This design was run with a modified .lib file in place of the original IHP SG13G2 PDK's. Gate delays, capacitances and power were changed (see the excerpt below), so these are not the results of the original IHP SG13G2. The PDK's .lef, .gds and wire RC files are unchanged.

## config.mk

```make
export PLATFORM = ihp-sg13g2
export DESIGN_NAME = seg_scan_capture
export DESIGN_NICKNAME = d
export VERILOG_FILES = /design/src/rtl/seg_scan_capture.sv
export SDC_FILE = /design/constraint.sdc
export NUM_CORES = 1
export LEC_CHECK = 0
export ABC_AREA = 1
export BUFFER_PORTS_ARGS = -buffer_cell sg13g2_buf_2
export CORE_MARGIN = 25
export CORE_UTILIZATION = 50
export DETAILED_ROUTE_END_ITERATION = 10
export LIB_FILES = /design/modified/sg13g2_stdcell_typ_1p20V_25C.lib
export PLACE_DENSITY = 0.71
export SETUP_SLACK_MARGIN = 0.15
export SYNTH_ARGS = -nofsm -noshare
export SYNTH_HDL_FRONTEND = slang
export SYNTH_SLANG_ARGS = --single-unit
```

## constraint.sdc

```tcl
create_clock -name clk -period 2.3 [get_ports clk]
set_clock_uncertainty 0.1 [all_clocks]
set_input_delay 0.115 -clock clk [delete_from_list [all_inputs] [get_ports clk]]
set_output_delay 0.115 -clock clk [all_outputs]
set_load 0.005 [all_outputs]
```

## src/rtl/seg_scan_capture.sv

```systemverilog
// seg_scan_capture: watches a scanned, active-low 7-segment seg/an bus and
// rebuilds complete 4-digit BCD frames. A dwell only counts once {an,seg} has
// held still long enough, which rejects transition glitches.
// A frame is published when a slot repeats (scan wrap) or when the bus has
// been idle too long.
module seg_scan_capture #(
  parameter int STABLE_CYCLES  = 16,
  parameter int TIMEOUT_CYCLES = 400000
) (
  input  logic       clk,
  input  logic       reset,
  input  logic [6:0] seg,
  input  logic [3:0] an,
  output logic [3:0] digit0,
  output logic [3:0] digit1,
  output logic [3:0] digit2,
  output logic [3:0] digit3,
  output logic [3:0] blank_mask,
  output logic       frame_strobe,
  output logic [2:0] frame_flags,
  output logic       seg_error,
  output logic       an_error
);

  localparam int SW = $clog2(STABLE_CYCLES);
  localparam int IW = $clog2(TIMEOUT_CYCLES);
  localparam logic [SW-1:0] STAB_MAX = SW'(STABLE_CYCLES - 1);
  localparam logic [IW-1:0] IDLE_MAX = IW'(TIMEOUT_CYCLES - 1);

  logic [10:0]   sample_q;
  logic [SW-1:0] stab_cnt;
  logic          dwell_acc;
  logic [IW-1:0] idle_cnt;
  logic [3:0]    seen;
  logic [3:0]    wblank;
  logic [2:0]    wflags;
  logic [3:0]    wval [4];

  logic       same;
  logic       qual;
  logic [3:0] q_an;
  logic [6:0] q_seg;
  logic [3:0] dec_val;
  logic       dec_blank;
  logic       dec_err;
  logic       slot_hit;
  logic [1:0] slot_idx;
  logic       multi_low;
  logic       accept;
  logic       an_bad;
  logic       wrap;
  logic       timeout;
  logic [3:0] pub_d [4];

  // The registered sample is the pattern being qualified. It is decoded
  // rather than the live input, because the live input may already have
  // moved on to the next slot.
  assign same    = ({an, seg} == sample_q);
  assign qual    = (stab_cnt == STAB_MAX) && !dwell_acc;
  assign q_an    = sample_q[10:7];
  assign q_seg   = sample_q[6:0];
  assign accept  = qual && slot_hit;
  assign an_bad  = qual && multi_low;
  assign wrap    = accept && seen[slot_idx];
  assign timeout = !accept && (idle_cnt == IDLE_MAX);

  // Map a segment pattern back to BCD.
  // The all-off pattern is a legal blank; any other unknown pattern is an error.
  always_comb begin
    dec_val   = 4'hF;
    dec_blank = 1'b0;
    dec_err   = 1'b0;
    case (q_seg)
      7'b1000000: dec_val = 4'd0;
      7'b1111001: dec_val = 4'd1;
      7'b0100100: dec_val = 4'd2;
      7'b0110000: dec_val = 4'd3;
      7'b0011001: dec_val = 4'd4;
      7'b0010010: dec_val = 4'd5;
      7'b0000010: dec_val = 4'd6;
      7'b1111000: dec_val = 4'd7;
      7'b0000000: dec_val = 4'd8;
      7'b0010000: dec_val = 4'd9;
      7'b1111111: dec_blank = 1'b1;
      default: begin
        dec_blank = 1'b1;
        dec_err   = 1'b1;
      end
    endcase
  end

  // Classify the anode pattern: exactly one low bit selects a slot;
  // several low bits is an anode fault; all high means dark.
  always_comb begin
    slot_hit = 1'b0;
    slot_idx = 2'd0;
    case (~q_an)
      4'b0001: begin slot_hit = 1'b1; slot_idx = 2'd0; end
      4'b0010: begin slot_hit = 1'b1; slot_idx = 2'd1; end
      4'b0100: begin slot_hit = 1'b1; slot_idx = 2'd2; end
      4'b1000: begin slot_hit = 1'b1; slot_idx = 2'd3; end
      default: ;
    endcase
    multi_low = (q_an != 4'b1111) && !slot_hit;
  end

  // Frame contents as they would be published now; unseen slots read as blank.
  always_comb begin
    for (int i = 0; i < 4; i++) begin
      pub_d[i] = seen[i] ? wval[i] : 4'hF;
    end
  end

  // Stability filter, frame assembly and publishing in one sequential block.
  always_ff @(posedge clk) begin
    if (reset) begin
      sample_q     <= {4'b1111, 7'b1111111};
      stab_cnt     <= '0;
      dwell_acc    <= 1'b0;
      idle_cnt     <= '0;
      seen         <= 4'b0000;
      wblank       <= 4'b0000;
      wflags       <= 3'b000;
      for (int i = 0; i < 4; i++) wval[i] <= 4'hF;
      digit0       <= 4'hF;
      digit1       <= 4'hF;
      digit2       <= 4'hF;
      digit3       <= 4'hF;
      blank_mask   <= 4'b1111;
      frame_flags  <= 3'b000;
      frame_strobe <= 1'b0;
      seg_error    <= 1'b0;
      an_error     <= 1'b0;
    end else begin
      sample_q <= {an, seg};
      if (!same) begin
        stab_cnt  <= '0;
        dwell_acc <= 1'b0;
      end else begin
        if (stab_cnt != STAB_MAX) stab_cnt <= stab_cnt + SW'(1);
        if (qual) dwell_acc <= 1'b1;
      end

      frame_strobe <= 1'b0;
      seg_error    <= accept && dec_err;
      an_error     <= an_bad;

      if (accept) begin
        idle_cnt       <= '0;
        wval[slot_idx] <= dec_val;
        if (wrap) begin
          digit0       <= pub_d[0];
          digit1       <= pub_d[1];
          digit2       <= pub_d[2];
          digit3       <= pub_d[3];
          blank_mask   <= ~seen | wblank;
          frame_flags  <= wflags;
          frame_strobe <= 1'b1;
          seen         <= 4'b0001 << slot_idx;
          wblank       <= {3'b000, dec_blank} << slot_idx;
          wflags       <= {2'b00, dec_err};
        end else begin
          seen[slot_idx]   <= 1'b1;
          wblank[slot_idx] <= dec_blank;
          wflags[0]        <= wflags[0] | dec_err;
        end
      end else if (timeout) begin
        digit0       <= pub_d[0];
        digit1       <= pub_d[1];
        digit2       <= pub_d[2];
        digit3       <= pub_d[3];
        blank_mask   <= ~seen | wblank;
        frame_flags  <= {1'b1, wflags[1:0]};
        frame_strobe <= 1'b1;
        seen         <= 4'b0000;
        wblank       <= 4'b0000;
        wflags       <= {1'b0, an_bad, 1'b0};
        idle_cnt     <= '0;
      end else begin
        idle_cnt <= idle_cnt + IW'(1);
        if (an_bad) wflags[1] <= 1'b1;
      end
    end
  end

endmodule

```

## ihp-sg13g2_excerpts/config.mk

```make
# Some lines of ihp-sg13g2/config.mk
# A value set with ?= is a default, which the design's own settings replace.
export DONT_USE_CELLS += \
sg13g2_lgcp_1 \
sg13g2_sighold \
sg13g2_slgcp_1 \
sg13g2_dfrbp_2
export IO_PLACER_V ?= Metal2
export IO_PLACER_H ?= Metal3
export MIN_ROUTING_LAYER    ?= Metal2
export MAX_ROUTING_LAYER    ?= Metal5
```

## ihp-sg13g2_excerpts/tech.lef

```lef
# Some lines of ihp-sg13g2/lef/sg13g2_tech.lef
LAYER Metal1
  TYPE ROUTING ;
  DIRECTION HORIZONTAL ;
  PITCH 0.42 ;
  WIDTH 0.16 ;
END Metal1
LAYER Metal2
  TYPE ROUTING ;
  DIRECTION VERTICAL ;
  PITCH 0.48 ;
  WIDTH 0.20 ;
END Metal2
LAYER Metal3
  TYPE ROUTING ;
  DIRECTION HORIZONTAL ;
  PITCH 0.42 ;
  WIDTH 0.20 ;
END Metal3
LAYER Metal4
  TYPE ROUTING ;
  DIRECTION VERTICAL ;
  PITCH 0.48 ;
  WIDTH 0.20 ;
END Metal4
LAYER Metal5
  TYPE ROUTING ;
  DIRECTION HORIZONTAL ;
  PITCH 0.42 ;
  WIDTH 0.20 ;
END Metal5
# Some lines of ihp-sg13g2/lef/sg13g2_stdcell.lef
SITE CoreSite
  CLASS CORE ;
  SIZE 0.48 BY 3.78 ;
END CoreSite
```

## ihp-sg13g2_excerpts/setRC.tcl

```tcl
# Some lines of ihp-sg13g2/setRC.tcl
# Resistance in kohm and capacitance in pF, per um of wire. Final timing uses extracted values instead.
set_layer_rc -layer Metal2 -resistance 2.53519E-03 -capacitance 1.69121E-04
set_layer_rc -layer Metal3 -resistance 1.54329E-03 -capacitance 1.82832E-04
set_layer_rc -layer Metal4 -resistance 6.31424E-04 -capacitance 1.66454E-04
set_layer_rc -layer Metal5 -resistance 6.84051E-04 -capacitance 8.57431E-05
set_wire_rc -signal -resistance 2.07259E-03 -capacitance 1.73072E-04
set_wire_rc -clock -resistance 2.48603E-03 -capacitance 1.44812E-04
```

## ihp-sg13g2_excerpts/modified/cells.lib

```liberty
/* modified .lib (not the original values) */
/* Excerpt of the modified library that the flow read. Cells: for some kinds of gate, the type with
   the most instances after synthesis of the first run. Some cells of the worst setup path after
   layout of the first run are included. Delay tables are given for some arcs of that path, cut to
   the rows and columns near its slews and loads. Of an arc's conditions, only those that set its
   delay on the path are kept. The other tables are samples, cut to their first index points.
   Everything else is left out. */
/* /design/modified/sg13g2_stdcell_typ_1p20V_25C.lib (modified) */
library (sg13g2_stdcell_typ_1p20V_25C) {
  delay_model : table_lookup;
  capacitive_load_unit (1,pf);
  leakage_power_unit : "1pW";
  time_unit : "1ns";
  voltage_unit : "1V";
  input_threshold_pct_fall : 50;
  input_threshold_pct_rise : 50;
  nom_voltage : 1.2;
  output_threshold_pct_fall : 50;
  output_threshold_pct_rise : 50;
  slew_lower_threshold_pct_fall : 20;
  slew_lower_threshold_pct_rise : 20;
  slew_upper_threshold_pct_fall : 80;
  slew_upper_threshold_pct_rise : 80;
  power_lut_template (POWER_7x7ds1) {
    variable_1 : input_transition_time;
    variable_2 : total_output_net_capacitance;
  }
  lu_table_template (TIMING_DELAY_7x7ds1) {
    variable_1 : input_net_transition;
    variable_2 : total_output_net_capacitance;
  }
  power_lut_template (passive_POWER_7x1ds1) {
    variable_1 : input_transition_time;
  }
  cell (sg13g2_a21oi_1) {
    area : 9.072;
    cell_leakage_power : 93.8711;
    pin (Y) {
      direction : "output";
      function : "!((A1*A2)+B1)";
    }
    pin (A1) {
      direction : "input";
      capacitance : 0.00313448;
    }
    pin (A2) {
      direction : "input";
      capacitance : 0.00317147;
    }
    pin (B1) {
      direction : "input";
      capacitance : 0.00299342;
    }
  }
  cell (sg13g2_a21oi_2) {
    area : 14.5152;
    pin (Y) {
      direction : "output";
      function : "!((A1*A2)+B1)";
      timing () {
        related_pin : "B1";
        timing_sense : negative_unate;
        timing_type : combinational;
        when : "(A1 * !A2)";
        cell_rise (TIMING_DELAY_7x7ds1) {
          index_1 ("0.0186, 0.0966, 0.174");
          index_2 ("0.001, 0.0468");
          values ( \
            "0.0715546, 0.315412", \
            "0.117577, 0.378133", \
            "0.144481, 0.438476" \
          );
        }
      }
    }
    pin (A1) {
      direction : "input";
      capacitance : 0.00604556;
    }
    pin (A2) {
      direction : "input";
      capacitance : 0.00632349;
    }
    pin (B1) {
      direction : "input";
      capacitance : 0.00586571;
    }
  }
  cell (sg13g2_and3_1) {
    area : 12.7008;
    cell_leakage_power : 118.796;
    pin (X) {
      direction : "output";
      function : "(A*B*C)";
      timing () {
        related_pin : "A";
        timing_sense : positive_unate;
        timing_type : combinational;
        cell_rise (TIMING_DELAY_7x7ds1) {
          index_1 ("0.0186, 0.0966");
          index_2 ("0.001, 0.0234, 0.039");
          values ( \
            "0.114174, 0.210195, 0.266028", \
            "0.154559, 0.251229, 0.307428" \
          );
        }
      }
    }
    pin (A) {
      direction : "input";
      capacitance : 0.00218072;
    }
    pin (B) {
      direction : "input";
      capacitance : 0.00216239;
    }
    pin (C) {
      direction : "input";
      capacitance : 0.00216933;
    }
  }
  cell (sg13g2_buf_1) {
    area : 7.2576;
    cell_leakage_power : 132.38;
    pin (X) {
      direction : "output";
      function : "A";
    }
    pin (A) {
      direction : "input";
      capacitance : 0.00174281;
    }
  }
  cell (sg13g2_buf_2) {
    area : 9.072;
    pin (X) {
      direction : "output";
      function : "A";
      timing () {
        related_pin : "A";
        timing_sense : positive_unate;
        timing_type : combinational;
        cell_fall (TIMING_DELAY_7x7ds1) {
          index_1 ("0.0186, 0.0966");
          index_2 ("0.001, 0.0468");
          values ( \
            "0.0683734, 0.137276", \
            "0.109008, 0.179367" \
          );
        }
      }
    }
    pin (A) {
      direction : "input";
      capacitance : 0.00201683;
    }
  }
  cell (sg13g2_dfrbpq_1) {
    area : 48.9888;
    cell_leakage_power : 678.986;
    pin (Q) {
      direction : "output";
      function : "IQ";
    }
    pin (CLK) {
      direction : "input";
      capacitance : 0.00216035;
      internal_power () {
        rise_power (passive_POWER_7x1ds1) {
          index_1 ("0.0186, 0.0966");
          values ( \
            "0.00950025, 0.00916803" \
          );
        }
      }
    }
    pin (D) {
      direction : "input";
      capacitance : 0.0011073;
    }
    pin (RESET_B) {
      direction : "input";
      capacitance : 0.00396759;
    }
    ff (IQ,IQN) {
      clear : "RESET_B'";
      clocked_on : "CLK";
      next_state : "D";
    }
  }
  cell (sg13g2_dfrbpq_2) {
    area : 50.8032;
    pin (Q) {
      direction : "output";
      function : "IQ";
      timing () {
        related_pin : "CLK";
        timing_sense : non_unate;
        timing_type : rising_edge;
        cell_rise (TIMING_DELAY_7x7ds1) {
          index_1 ("0.0186, 0.0966");
          index_2 ("0.001, 0.0468");
          values ( \
            "0.299787, 0.428249", \
            "0.367, 0.495445" \
          );
        }
      }
    }
    pin (CLK) {
      direction : "input";
      capacitance : 0.00216767;
    }
    pin (D) {
      direction : "input";
      capacitance : 0.00111016;
    }
    pin (RESET_B) {
      direction : "input";
      capacitance : 0.00400196;
    }
    ff (IQ,IQN) {
      clear : "RESET_B'";
      clocked_on : "CLK";
      next_state : "D";
    }
  }
  cell (sg13g2_inv_1) {
    area : 5.4432;
    cell_leakage_power : 91.3546;
    pin (Y) {
      direction : "output";
      function : "!(A)";
      timing () {
        related_pin : "A";
        timing_sense : negative_unate;
        timing_type : combinational;
        cell_rise (TIMING_DELAY_7x7ds1) {
          index_1 ("0.0186, 0.0966, 0.174");
          index_2 ("0.001, 0.0234, 0.039");
          values ( \
            "0.037839, 0.15621, 0.235772", \
            "0.0732935, 0.234377, 0.317109", \
            "0.0910051, 0.296295, 0.388676" \
          );
        }
      }
      internal_power () {
        related_pin : "A";
        rise_power (POWER_7x7ds1) {
          index_1 ("0.0186, 0.0966");
          index_2 ("0.001, 0.0234, 0.039");
          values ( \
            "0.00232311, 0.00298737, 0.00297824", \
            "0.00232242, 0.0026176, 0.00273489" \
          );
        }
      }
    }
    pin (A) {
      direction : "input";
      capacitance : 0.00286745;
    }
  }
  cell (sg13g2_nand2_1) {
    area : 7.2576;
    cell_leakage_power : 78.8082;
    pin (Y) {
      direction : "output";
      function : "!(A*B)";
    }
    pin (A) {
      direction : "input";
      capacitance : 0.00196243;
    }
    pin (B) {
      direction : "input";
      capacitance : 0.00202512;
    }
  }
  cell (sg13g2_nand2_2) {
    area : 10.8864;
    pin (Y) {
      direction : "output";
      function : "!(A*B)";
      timing () {
        related_pin : "A";
        timing_sense : negative_unate;
        timing_type : combinational;
        cell_fall (TIMING_DELAY_7x7ds1) {
          index_1 ("0.0186, 0.0966, 0.174");
          index_2 ("0.001, 0.0468");
          values ( \
            "0.0410833, 0.190161", \
            "0.072023, 0.25143", \
            "0.0894799, 0.304648" \
          );
        }
      }
    }
    pin (A) {
      direction : "input";
      capacitance : 0.0038023;
    }
    pin (B) {
      direction : "input";
      capacitance : 0.00388493;
    }
  }
  cell (sg13g2_nor2_1) {
    area : 7.2576;
    cell_leakage_power : 106.971;
    pin (Y) {
      direction : "output";
      function : "!(A+B)";
      internal_power () {
        related_pin : "B";
        rise_power (POWER_7x7ds1) {
          index_1 ("0.0186, 0.0966, 0.174");
          index_2 ("0.001, 0.0234");
          values ( \
            "0.00191086, 0.00226826", \
            "0.0018395, 0.00205158", \
            "0.00197131, 0.00203266" \
          );
        }
      }
    }
    pin (A) {
      direction : "input";
      capacitance : 0.0022197;
    }
    pin (B) {
      direction : "input";
      capacitance : 0.00213091;
    }
  }
  cell (sg13g2_nor2_2) {
    area : 10.8864;
    pin (Y) {
      direction : "output";
      function : "!(A+B)";
      timing () {
        related_pin : "A";
        timing_sense : negative_unate;
        timing_type : combinational;
        cell_rise (TIMING_DELAY_7x7ds1) {
          index_1 ("0.0186, 0.0966");
          index_2 ("0.001, 0.0234, 0.039");
          values ( \
            "0.0460917, 0.124258, 0.177325", \
            "0.0733919, 0.160171, 0.21417" \
          );
        }
      }
    }
    pin (A) {
      direction : "input";
      capacitance : 0.00423642;
    }
    pin (B) {
      direction : "input";
      capacitance : 0.00409115;
    }
  }
  cell (sg13g2_nor3_2) {
    area : 16.3296;
    pin (Y) {
      direction : "output";
      function : "!(A+B+C)";
      timing () {
        related_pin : "A";
        timing_sense : negative_unate;
        timing_type : combinational;
        cell_rise (TIMING_DELAY_7x7ds1) {
          index_1 ("0.0186, 0.0966");
          index_2 ("0.001, 0.0468, 0.078");
          values ( \
            "0.0816899, 0.32118, 0.48184", \
            "0.111022, 0.353189, 0.51443" \
          );
        }
      }
    }
    pin (A) {
      direction : "input";
      capacitance : 0.00420457;
    }
    pin (B) {
      direction : "input";
      capacitance : 0.00419881;
    }
    pin (C) {
      direction : "input";
      capacitance : 0.00406745;
    }
  }
  cell (sg13g2_o21ai_1) {
    area : 9.072;
    cell_leakage_power : 139.304;
    pin (Y) {
      direction : "output";
      function : "!((A1+A2)*B1)";
      timing () {
        related_pin : "A1";
        timing_sense : negative_unate;
        timing_type : combinational;
        cell_rise (TIMING_DELAY_7x7ds1) {
          index_1 ("0.0186, 0.0966, 0.174");
          index_2 ("0.001, 0.0234");
          values ( \
            "0.0949149, 0.31755", \
            "0.135395, 0.363565", \
            "0.161715, 0.402946" \
          );
        }
      }
    }
    pin (A1) {
      direction : "input";
      capacitance : 0.00330412;
    }
    pin (A2) {
      direction : "input";
      capacitance : 0.00327379;
    }
    pin (B1) {
      direction : "input";
      capacitance : 0.00314544;
    }
  }
  cell (sg13g2_or4_1) {
    area : 14.5152;
    cell_leakage_power : 89.3585;
    pin (X) {
      direction : "output";
      function : "(A+B+C+D)";
      timing () {
        related_pin : "A";
        timing_sense : positive_unate;
        timing_type : combinational;
        cell_rise (TIMING_DELAY_7x7ds1) {
          index_1 ("0.0186, 0.0966, 0.174");
          index_2 ("0.001, 0.0234, 0.039");
          values ( \
            "0.0952455, 0.193439, 0.25574", \
            "0.155988, 0.253966, 0.316288", \
            "0.197963, 0.297682, 0.359777" \
          );
        }
      }
    }
    pin (A) {
      direction : "input";
      capacitance : 0.00269136;
    }
    pin (B) {
      direction : "input";
      capacitance : 0.00259704;
    }
    pin (C) {
      direction : "input";
      capacitance : 0.00256297;
    }
    pin (D) {
      direction : "input";
      capacitance : 0.00247758;
    }
  }
  cell (sg13g2_tiehi) {
    area : 7.2576;
    cell_leakage_power : 45.2916;
    pin (L_HI) {
      direction : "output";
      function : "1";
    }
  }
  cell (sg13g2_xnor2_1) {
    area : 14.5152;
    cell_leakage_power : 136.337;
    pin (Y) {
      direction : "output";
      function : "!(A^B)";
      timing () {
        related_pin : "A";
        timing_sense : non_unate;
        timing_type : combinational;
        cell_rise (TIMING_DELAY_7x7ds1) {
          index_1 ("0.0186, 0.0966");
          index_2 ("0.001, 0.0234, 0.039");
          values ( \
            "0.101177, 0.346732, 0.514005", \
            "0.152404, 0.406564, 0.574515" \
          );
        }
      }
    }
    pin (A) {
      direction : "input";
      capacitance : 0.00550935;
    }
    pin (B) {
      direction : "input";
      capacitance : 0.00498654;
    }
  }
}
```

Results with the modified .lib:
The excerpt's cells in the synthesized netlist of the first run

Cells by type:

| library cell     | count | total area (µm²) |
|---|---|---|
| dfrbpq_1         | 87    | 4262.0 |
| nor2_1           | 70    | 508.0 |
| inv_1            | 70    | 381.0 |
| a21oi_1          | 36    | 326.6 |
| nand2_1          | 32    | 232.2 |
| o21ai_1          | 19    | 172.4 |
| nand2_2          | 7     | 76.2 |
| nor3_2           | 6     | 98.0 |
| buf_1            | 5     | 36.3 |
| xnor2_1          | 4     | 58.1 |
| nor2_2           | 4     | 43.5 |
| and3_1           | 2     | 25.4 |
| a21oi_2          | 1     | 14.5 |
| or4_1            | 1     | 14.5 |
| tiehi            | 1     | 7.3 |
| other types (15) | 103   | 1034.0 |
| all cells        | 448   | 7290.0 |

Worst setup path after layout of the first run, arc by arc

With extracted wires. A load is pins plus wire; the timer also models wire resistance, so a delay can differ from the table's value at that load.

Kind: register to register
Clock arrival at the launching flip-flop: 0.3368 ns

Arc by arc:

| library cell | timing arc | transitions | input wire delay (ns) | input transition (ns) | load (pF) | cell delay (ns) |
|---|---|---|---|---|---|---|
| dfrbpq_2     | CLK->Q     | rise->rise  | 0.0000                | 0.0360                | 0.0210    | 0.3707 |
| nand2_2      | A->Y       | rise->fall  | 0.0002                | 0.0977                | 0.0069    | 0.0954 |
| nor3_2       | A->Y       | fall->rise  | 0.0001                | 0.0678                | 0.0132    | 0.1645 |
| inv_2        | A->Y       | rise->fall  | 0.0002                | 0.1391                | 0.0114    | 0.1124 |
| nand2_2      | B->Y       | fall->rise  | 0.0002                | 0.0773                | 0.0229    | 0.1198 |
| inv_4        | A->Y       | rise->fall  | 0.0007                | 0.0988                | 0.0129    | 0.0797 |
| nand2_2      | A->Y       | fall->rise  | 0.0003                | 0.0526                | 0.0089    | 0.0618 |
| inv_2        | A->Y       | rise->fall  | 0.0001                | 0.0816                | 0.0049    | 0.0691 |
| nor2_2       | A->Y       | fall->rise  | 0.0000                | 0.0446                | 0.0146    | 0.1044 |
| inv_4        | A->Y       | rise->fall  | 0.0001                | 0.0940                | 0.0156    | 0.0823 |
| a21oi_2      | B1->Y      | fall->rise  | 0.0001                | 0.0544                | 0.0081    | 0.1318 |
| nor2_2       | B->Y       | rise->fall  | 0.0001                | 0.1324                | 0.0120    | 0.0826 |
| buf_2        | A->X       | fall->fall  | 0.0001                | 0.0546                | 0.0088    | 0.0989 |
| nor2_2       | B->Y       | fall->rise  | 0.0001                | 0.0306                | 0.0151    | 0.0919 |
| buf_8        | A->X       | rise->rise  | 0.0002                | 0.1008                | 0.0280    | 0.1184 |
| buf_8        | A->X       | rise->rise  | 0.0003                | 0.0340                | 0.0138    | 0.0766 |
| a21oi_2      | A1->Y      | rise->fall  | 0.0000                | 0.0236                | 0.0044    | 0.0804 |
| inv_1        | A->Y       | fall->rise  | 0.0000                | 0.1068                | 0.0048    | 0.1040 |

Data arrival time: 2.3839 ns
Required time: 2.3060 ns
Path slack: -0.0779 ns

Results with the modified .lib:
==> impl_metrics.env, run 1 <==
export IMPL_outcome="finished with violations"
export IMPL_violations="max-fanout violations, negative setup slack"
export IMPL_routed_via_density=5.14
export IMPL_cts_root_buf="buf_4"
export IMPL_cts_tree="done"
export IMPL_cp_end_kind="flip-flop"
export IMPL_clkTransAtPathRegs_ns=0.04
export IMPL_place_hpwl_um=9920
export IMPL_grt_overflow=0
export IMPL_drc=0
export IMPL_insertion_delay_ns=0.34
export IMPL_crit_type="reg -> reg"
export IMPL_fin_area_mm2=0.0106
export IMPL_min_from="reset"
export IMPL_hold_path_class="in -> reg"
export IMPL_cp_max_fo=5
export IMPL_tns_ns=-0.583
export IMPL_synth_seq_cells=87
export IMPL_num_io_pins=39
export IMPL_drv_fanout=1
export IMPL_routedWlPerCell_um=20.5
export IMPL_synth_distinct_cells=30
export IMPL_drtIter0Drc=231
export IMPL_dr_wl_metal4_um=617
export IMPL_hold_violations=0
export IMPL_syn_area_mm2=0.00729
export IMPL_post_route_period_util_pct=103
export IMPL_crit_end="wflags[0]"
export IMPL_final_nets=724
export IMPL_synth_avg_cell_area_um2=16.3
export IMPL_cellLeakagePower_nw=292
export IMPL_area_delta_synth_final_pct=45.6
export IMPL_cts_sinks=87
export IMPL_drv_cap=0
export IMPL_register_area_mm2=0.00428
export IMPL_multi_input_area_mm2=0.00292
export IMPL_yosysWarnings=1
export IMPL_fillers=579
export IMPL_worstPathArrival_ns=2.38
export IMPL_wirelength_metal2_um=8630
export IMPL_cp_start_kind="flip-flop"
export IMPL_worst_pin_slew_ns=0.422
export IMPL_p_per_area_mw_per_mm2=273
export IMPL_fp_dieW_um=171
export IMPL_setup_violations_final=19
export IMPL_required_ns=2.31
export IMPL_crit_start="sample_q[10]"
export IMPL_metal3WireLength_um=5590
export IMPL_synth_cells=448
export IMPL_firstDrtPassIters=6
export IMPL_post_route_cells_drive_above_1_share_pct=32.2
export IMPL_gp_congestion=0.489
export IMPL_grt_max_degree=17
export IMPL_fin_cells=724
export IMPL_cts_max_level=4
export IMPL_ff2ff_setup_slack_ns=-0.08
export IMPL_fmax_mhz=421
export IMPL_antenna_found_initial=0
export IMPL_utilization_pct=75.5
export IMPL_taps=0
export IMPL_relSlewSlack_pct=83.2
export IMPL_diodes=0
export IMPL_peakVddDrop_v=0.00362
export IMPL_rr_startpoint="sample_q[10]"
export IMPL_vias=3721
export IMPL_period_minus_slack_ns=2.38
export IMPL_ys_seq_area_share_pct=58.5
export IMPL_cts_buffers=17
export IMPL_antenna_left=0
export IMPL_fp_coreArea_mm2=0.0141
export IMPL_start_util_pct=51.8
export IMPL_grt_pass1_vias=3692
export IMPL_fin_ws_ns=-0.0779
export IMPL_ys_flop_type="dfrbpq_1"
export IMPL_dieArea_mm2=0.0292
export IMPL_grt_pass1_wl_um=22800
export IMPL_wirelength_um=14900
export IMPL_numPortBuffers=38
export IMPL_rsz0062_at_grt="yes"
export IMPL_reg2reg_to="wflags[0]"
export IMPL_rows=31
export IMPL_reg2reg_depth=17
export IMPL_cts_buffer_depth=2
export IMPL_place_inst=609
export IMPL_die_h_um=171
export IMPL_track_usage_pct=6.81
export IMPL_report_final_slew_viol_count=0
export IMPL_placed_area_mm2=0.00851
metrics by stage:
stage               hold WS (ns)  worst slack [ns]  total power [mW]
finish                     0.149           -0.0779              2.90
global route               0.154            -0.227              3.00
CTS                        0.117            0.0655              2.88
detailed placement         0.284           -0.0631              1.81
global placement           0.274            0.0310              1.80
floorplan                  0.187             0.113              1.77
worst max-delay path, stage by stage (launching register included):
cell,delay (ns)
dfrbpq_2,0.37
nand2_2,0.10
nor3_2,0.16
inv_2,0.11
nand2_2,0.12
inv_4,0.08
nand2_2,0.06
inv_2,0.07
nor2_2,0.10
inv_4,0.08
a21oi_2,0.13
nor2_2,0.08
buf_2,0.10
nor2_2,0.09
buf_8,0.12
buf_8,0.08
a21oi_2,0.08
inv_1,0.10
power breakdown:
group | switching, mW | total, mW | internal [mW]
clock | 0.344 | 1.04 | 0.701
sequential | 0.00778 | 1.70 | 1.69
combinational | 0.0775 | 0.157 | 0.0797
sequential cells by signal, summed over array words and instances, names as in the netlist, 4 cells and up:
name        flops
blank_mask      4
digit0          4
digit1          4
digit2          4
digit3          4
idle_cnt       19
sample_q       11
seen            4
stab_cnt        4
wblank          4
wval           16
placed cells by master, fill, tap and decap left out, types with 11 or more instances in the layout:
master,instances
a21oi_2,28
tiehi,87
inv_1,60
buf_8,32
nor2_2,21
o21ai_1,19
dfrbpq_1,78
nor3_1,14
buf_2,65
nor2_1,53
nor3_2,34
nand2_1,22
nand3_1,11
buf_1,87
inv_2,12
dlygate4sd3_1,11
nand2_2,17
logic make-up (layout without fill, tap and decap cells):
family          count (synthesis)  after routing  synth area share [%]
simple gates                  202            202                  24.3
buf+inv                        88            278                  7.62
flops                          87             87                  58.5
compound gates                 64             64                  8.28
xor+xnor                        6              6                  1.19
other cells                     1             87                0.0996
area by class of cell:
| type | instances | area share [%] |
|---|---|---|
| tie | 87 | 5.95 |
| clock buffer | 32 | 4.87 |
| inverter | 80 | 4.94 |
| timing repair buffer | 166 | 16.4 |
| multi-input combinational | 272 | 27.5 |
| sequential | 87 | 40.3 |
per-layer routing:
metal   vias to the layer above  part of all wire, %  global-route usage [%]
Metal2                     1647                   58                    18.6
Metal5                        -                 0.13                       0
Metal4                        2                  4.2                   0.140
Metal1                     1976                    -                       -
Metal3                       96                   38                    9.60
worst min path at each step:
stage | endpoint | slack [ns] | depth (start not counted)
floorplan | sample_q[0] | 0.19 | 2
global placement | sample_q[2] | 0.27 | 3
detailed placement | sample_q[8] | 0.28 | 3
CTS | seen[2] | 0.12 | 3
global route | wval[2][3] | 0.15 | 3
finish | wval[2][3] | 0.15 | 3
cells in the mapped netlist, types with 6 or more instances:
library cell | n | area, um2
nor3_1 | 42 | 381
a21oi_1 | 36 | 327
inv_2 | 9 | 65.3
a22oi_1 | 6 | 65.1
dfrbpq_1 | 87 | 4260
o21ai_1 | 19 | 172
nand2_2 | 7 | 76.2
nor3_2 | 6 | 98.0
nand3_1 | 11 | 99.8
nor2_1 | 70 | 508
nor2b_1 | 8 | 72.6
nand4_1 | 8 | 87.1
inv_1 | 70 | 381
nand2_1 | 32 | 232
what timing repair did:
action | CTS | global route
pin swaps | 22 | 35
resized for setup | 51 | 102
endpoints found under the setup margin | 67 | 70
setup buffers | 51 | 21
hold buffers | 11 | 0
hold endpoints to repair | 11 | 0
No activity file was read; power rests on OpenSTA's default activity.
==> inputs of run 2 (changes only) <==
- clock period: 2.3 -> 1.9 ns (I/O delays scaled with it)
Results with the modified .lib:
==> impl_metrics.env, run 2 (synthesis gave the netlist of run 1 again) <==
export IMPL_outcome="finished with violations"
export IMPL_violations="max-fanout violations, negative setup slack"
export IMPL_place_inst=693
export IMPL_firstDrtPassIters=4
export IMPL_switching_share_pct=15.2
export IMPL_setup_violations_final=76
export IMPL_fin_cells=820
export IMPL_top_register="idle_cnt"
export IMPL_period_minus_slack_ns=2.44
export IMPL_rr_startpoint="sample_q[9]"
export IMPL_cts_root_buf="buf_4"
export IMPL_hold_violations=0
export IMPL_hold_path_class="in -> reg"
export IMPL_grt_overflow=0
export IMPL_die_h_um=171
export IMPL_cts_tree="done"
export IMPL_taps=0
export IMPL_drtIter0Drc=346
export IMPL_clkTransAtPathRegs_ns=0.04
export IMPL_num_io_pins=39
export IMPL_peakVddDrop_v=0.00481
export IMPL_insertion_delay_ns=0.35
export IMPL_track_usage_pct=7.53
export IMPL_min_from="reset"
export IMPL_final_common_cell="buf_1"
export IMPL_drv_cap=0
export IMPL_routed_via_density=5.28
export IMPL_cp_start_kind="flip-flop"
export IMPL_multi_input_area_mm2=0.00297
export IMPL_numPortBuffers=38
export IMPL_dieArea_mm2=0.0292
export IMPL_rows=31
export IMPL_crit_start="sample_q[9]"
export IMPL_clkPwrFrac_pct=35.6
export IMPL_antenna_left=0
export IMPL_register_area_mm2=0.00427
export IMPL_cts_max_level=4
export IMPL_largest_register_ffs=19
export IMPL_crit_type="reg -> reg"
export IMPL_report_final_slew_viol_count=0
export IMPL_fp_dieW_um=171
export IMPL_cp_max_fo=6
export IMPL_relSlewSlack_pct=89.1
export IMPL_cell_internal_pwr_mw=3.03
export IMPL_gp_congestion=0.493
export IMPL_final_nets=820
export IMPL_cp_end_kind="flip-flop"
export IMPL_switchingPower_mw=0.544
export IMPL_vias=4330
export IMPL_rsz0062_at_grt="yes"
export IMPL_fin_ws_ns=-0.544
export IMPL_antenna_found_initial=0
export IMPL_pwr_share_comb_pct=6.8
export IMPL_worst_pin_slew_ns=0.273
export IMPL_cellLeakagePower_nw=273
export IMPL_grt_pass1_wl_um=25500
export IMPL_whs_ns=0.153
export IMPL_p_per_area_mw_per_mm2=311
export IMPL_drv_fanout=1
export IMPL_routedWlPerCell_um=21.9
export IMPL_start_util_pct=51.8
export IMPL_post_route_period_util_pct=129
export IMPL_top_regs="idle_cnt x19, wval x16, sample_q x11"
export IMPL_fmax_mhz=409
export IMPL_cts_buffer_depth=2
export IMPL_post_route_cells_drive_above_1_share_pct=30.6
export IMPL_tns_ns=-30.20
export IMPL_area_delta_synth_final_pct=57.3
export IMPL_place_hpwl_um=10400
export IMPL_grt_max_degree=17
export IMPL_worstPathArrival_ns=2.45
export IMPL_fp_coreArea_mm2=0.0141
export IMPL_cts_sinks=87
export IMPL_fillers=493
export IMPL_cts_buffers=17
export IMPL_diodes=0
export IMPL_wirelength_um=17900
export IMPL_p_seq_share_pct=57.5
export IMPL_grt_pass1_vias=4163
export IMPL_final_cell_mix="buf_1 (162), tiehi (87), dfrbpq_1 (81)"
export IMPL_required_ns=1.91
export IMPL_drc=0
-- run 2: critical path, stage by stage, from the launching register on --
cell and delay [ns]:
dfrbpq_2 0.36, buf_1 0.10, buf_1 0.08, nor3_2 0.05, nor2_2 0.10, nand2_2 0.14, buf_1 0.12, buf_1 0.08
buf_2 0.08, buf_1 0.08, buf_2 0.09, buf_1 0.07, buf_1 0.07, buf_1 0.07, buf_1 0.07, o21ai_1 0.12
buf_2 0.15, buf_1 0.11, nor2_2 0.05, a21oi_2 0.11
-- run 2: power groups by stage --
stage	logic, mW	clock network (mW)	registers (mW)
final	0.244	1.27	2.05
after CTS	0.192	1.28	2.05
after floorplan	0.0736	0	2.07
after detailed placement	0.132	0	2.07
after global placement	0.128	0	2.07
after global routing	0.265	1.36	2.05
-- run 2: timing repair --
| item | CTS | global route |
|---|---|---|
| resized for setup | 99 | 57 |
| setup buffers | 58 | 23 |
| hold buffers | 14 | 0 |
| pin swaps | 22 | 22 |
| gates cloned | 0 | 0 |
| endpoints found under the setup margin | 76 | 76 |
| hold endpoints to repair | 11 | 0 |
-- run 2: final timing paths --
check	cells after the start	end	slack (ns)
max reg2reg	19	wval[0][1]	-0.54
min reg2reg	2	frame_flags[2]	0.40
max	19	wval[0][1]	-0.54
min	4	sample_q[9]	0.15
-- run 2: stage by stage --
| step | setup slack [ns] | util (%) | power (mW) | instance area, um2 |
|---|---|---|---|---|
| 2_1_floorplan | -0.287 | - | 2.15 | 8010 |
| 3_3_place_gp | -0.233 | 65.4 | 2.20 | 9200 |
| 3_5_place_dp | -0.340 | 65.4 | 2.21 | 9200 |
| 4_1_cts | -0.252 | 78.4 | 3.53 | 11000 |
| 5_1_grt | -0.656 | 81.5 | 3.68 | 11500 |
| 6_report | -0.544 | 81.5 | 3.57 | 11500 |
-- run 2: final cells by class --
class,count,share of cell area [%]
Multi-Input combinational cell,272,25.9
Clock buffer,32,4.51
Timing Repair Buffer,262,22.4
Sequential cell,87,37.3
Tie cell,87,5.51
Inverter,80,4.43
-- run 2: layer usage --
| metal | GRT usage [%] | wire (um) | vias to the layer above |
|---|---|---|---|
| Metal5 | 0 | 0 | - |
| Metal3 | 10.5 | 6660 | 209 |
| Metal1 | - | - | 2171 |
| Metal2 | 20.4 | 9810 | 1950 |
| Metal4 | 0.421 | 1480 | 0 |
==> inputs of run 3 (changes only) <==
==> constraint.sdc (replaced) <==
create_clock -name clk -period 1.9 [get_ports clk]
set_clock_uncertainty 0.1 [all_clocks]
set_input_delay 0.095 -clock clk [delete_from_list [all_inputs] [get_ports clk]]
set_output_delay 0.095 -clock clk [all_outputs]
set_load 0.05 [all_outputs]
Results with the modified .lib:
==> impl_metrics.env, run 3 (synthesis gave the netlist of run 1 again) <==
export IMPL_violations="max-fanout violations, negative setup slack"
export IMPL_insertion_delay_ns=0.34
export IMPL_power_total_mw=3.55
export IMPL_clkTransAtPathRegs_ns=0.04
export IMPL_dpl_worst_slack_ns=-0.371
export IMPL_routed_via_density=5.04
export IMPL_die_h_um=171
export IMPL_routedWlPerCell_um=20.8
export IMPL_final_common_cell="buf_1"
export IMPL_grt_pass1_vias=4074
export IMPL_cp_end_kind="flip-flop"
export IMPL_metal3WireLength_um=6400
export IMPL_antenna_left=0
export IMPL_worstPathArrival_ns=2.39
export IMPL_rr_startpoint="idle_cnt[14]"
export IMPL_cts_sinks=87
export IMPL_grt_overflow=0
export IMPL_utilization_pct=84.1
export IMPL_dieArea_mm2=0.0292
export IMPL_fp_coreArea_mm2=0.0141
export IMPL_crit_type="reg -> reg"
export IMPL_dr_wl_metal4_um=832
export IMPL_gp_congestion=0.488
export IMPL_report_final_slew_viol_count=0
export IMPL_required_ns=1.90
export IMPL_antenna_found_initial=0
export IMPL_outcome="finished with violations"
export IMPL_diodes=0
export IMPL_hold_path_class="in -> reg"
export IMPL_reg2reg_depth=12
export IMPL_wirelength_um=17300
export IMPL_top_regs="idle_cnt x19, wval x16, sample_q x11"
export IMPL_peakVddDrop_v=0.00645
export IMPL_drv_cap=0
export IMPL_cts_max_level=4
export IMPL_place_inst=700
export IMPL_fin_cells=833
export IMPL_vias=4197
export IMPL_hold_violations=0
export IMPL_crit_end="digit2[3]"
export IMPL_grt_pass1_wl_um=24900
export IMPL_top_register="idle_cnt"
export IMPL_wirelength_metal2_um=10100
export IMPL_cp_start_kind="flip-flop"
export IMPL_reg2reg_to="digit2[3]"
export IMPL_fin_area_mm2=0.0118
export IMPL_num_io_pins=39
export IMPL_cellLeakagePower_nw=265
export IMPL_cts_tree="done"
export IMPL_track_usage_pct=7.42
export IMPL_tns_ns=-25.12
export IMPL_cts_root_buf="buf_4"
export IMPL_rsz0062_at_grt="yes"
export IMPL_final_cell_mix="buf_1 (169), tiehi (87), dfrbpq_1 (77)"
export IMPL_largest_register_ffs=19
export IMPL_drtIter0Drc=255
export IMPL_area_delta_synth_final_pct=62.3
export IMPL_fillers=472
export IMPL_fin_ws_ns=-0.490
export IMPL_worst_pin_slew_ns=0.214
export IMPL_fp_dieW_um=171
export IMPL_grt_max_degree=17
export IMPL_taps=0
export IMPL_cp_max_fo=7
export IMPL_cts_buffer_depth=2
export IMPL_drv_fanout=1
export IMPL_rows=31
export IMPL_ff2ff_setup_slack_ns=-0.49
export IMPL_place_hpwl_um=10100
export IMPL_start_util_pct=51.8
export IMPL_final_nets=833
export IMPL_whs_ns=0.109
export IMPL_cts_buffers=17
export IMPL_drc=0
export IMPL_relSlewSlack_pct=91.5
export IMPL_crit_start="idle_cnt[14]"
export IMPL_p_per_area_mw_per_mm2=300
export IMPL_post_route_period_util_pct=126
export IMPL_placed_area_mm2=0.00925
export IMPL_setup_violations_final=70
export IMPL_post_route_cells_drive_above_1_share_pct=33.3
export IMPL_period_minus_slack_ns=2.39
export IMPL_firstDrtPassIters=4
export IMPL_fmax_mhz=418
export IMPL_numPortBuffers=38
## run 3: layout make-up
class / count / area, um2 / area share (%)
inverter: 80 / 524 / 4.43
clock buffer: 32 / 517 / 4.37
tie: 87 / 631 / 5.34
timing repair buffer: 275 / 2840 / 24.0
multi-input combinational: 272 / 3030 / 25.6
sequential: 87 / 4280 / 36.2
## run 3: critical path, stage by stage, from the launching register on
cell and delay, ns:
dfrbpq_1 0.34, inv_1 0.14, nand4_1 0.26, nor4_1 0.20
nand3_1 0.19, nor2b_2 0.16, nor2_2 0.11, buf_1 0.12
nand2_2 0.11, buf_8 0.13, buf_1 0.08, nor3_2 0.12
a21oi_2 0.09
## run 3: worst min-delay path by stage
stage | start | to | slack (ns) | depth (start not counted)
2_1_floorplan | seg[0] | sample_q[0] | 0.17 | 2
3_3_place_gp | seg[1] | sample_q[1] | 0.25 | 3
3_5_place_dp | seg[1] | sample_q[1] | 0.26 | 3
4_1_cts | reset | sample_q[3] | 0.09 | 4
5_1_grt | reset | sample_q[3] | 0.11 | 4
6_report | reset | sample_q[3] | 0.11 | 4
## run 3: layer usage
| metal | global-route usage, % | share of wire (%) |
|---|---|---|
| Metal3 | 10.8 | 37 |
| Metal2 | 19.8 | 58 |
| Metal5 | 0 | 0.092 |
| Metal4 | 0.0467 | 4.8 |
## run 3: timing repair
item	CTS	global route
endpoints found under the hold margin	11	0
pin swaps	25	36
setup buffers	57	30
gates resized for setup	121	60
setup endpoints to repair	75	76
hold buffers	14	0
## run 3: report_power, final
part	internal (mW)	switching, mW
Clock	0.848	0.424
Sequential	2.05	0.00976
Combinational	0.117	0.102
Total	3.01	0.535
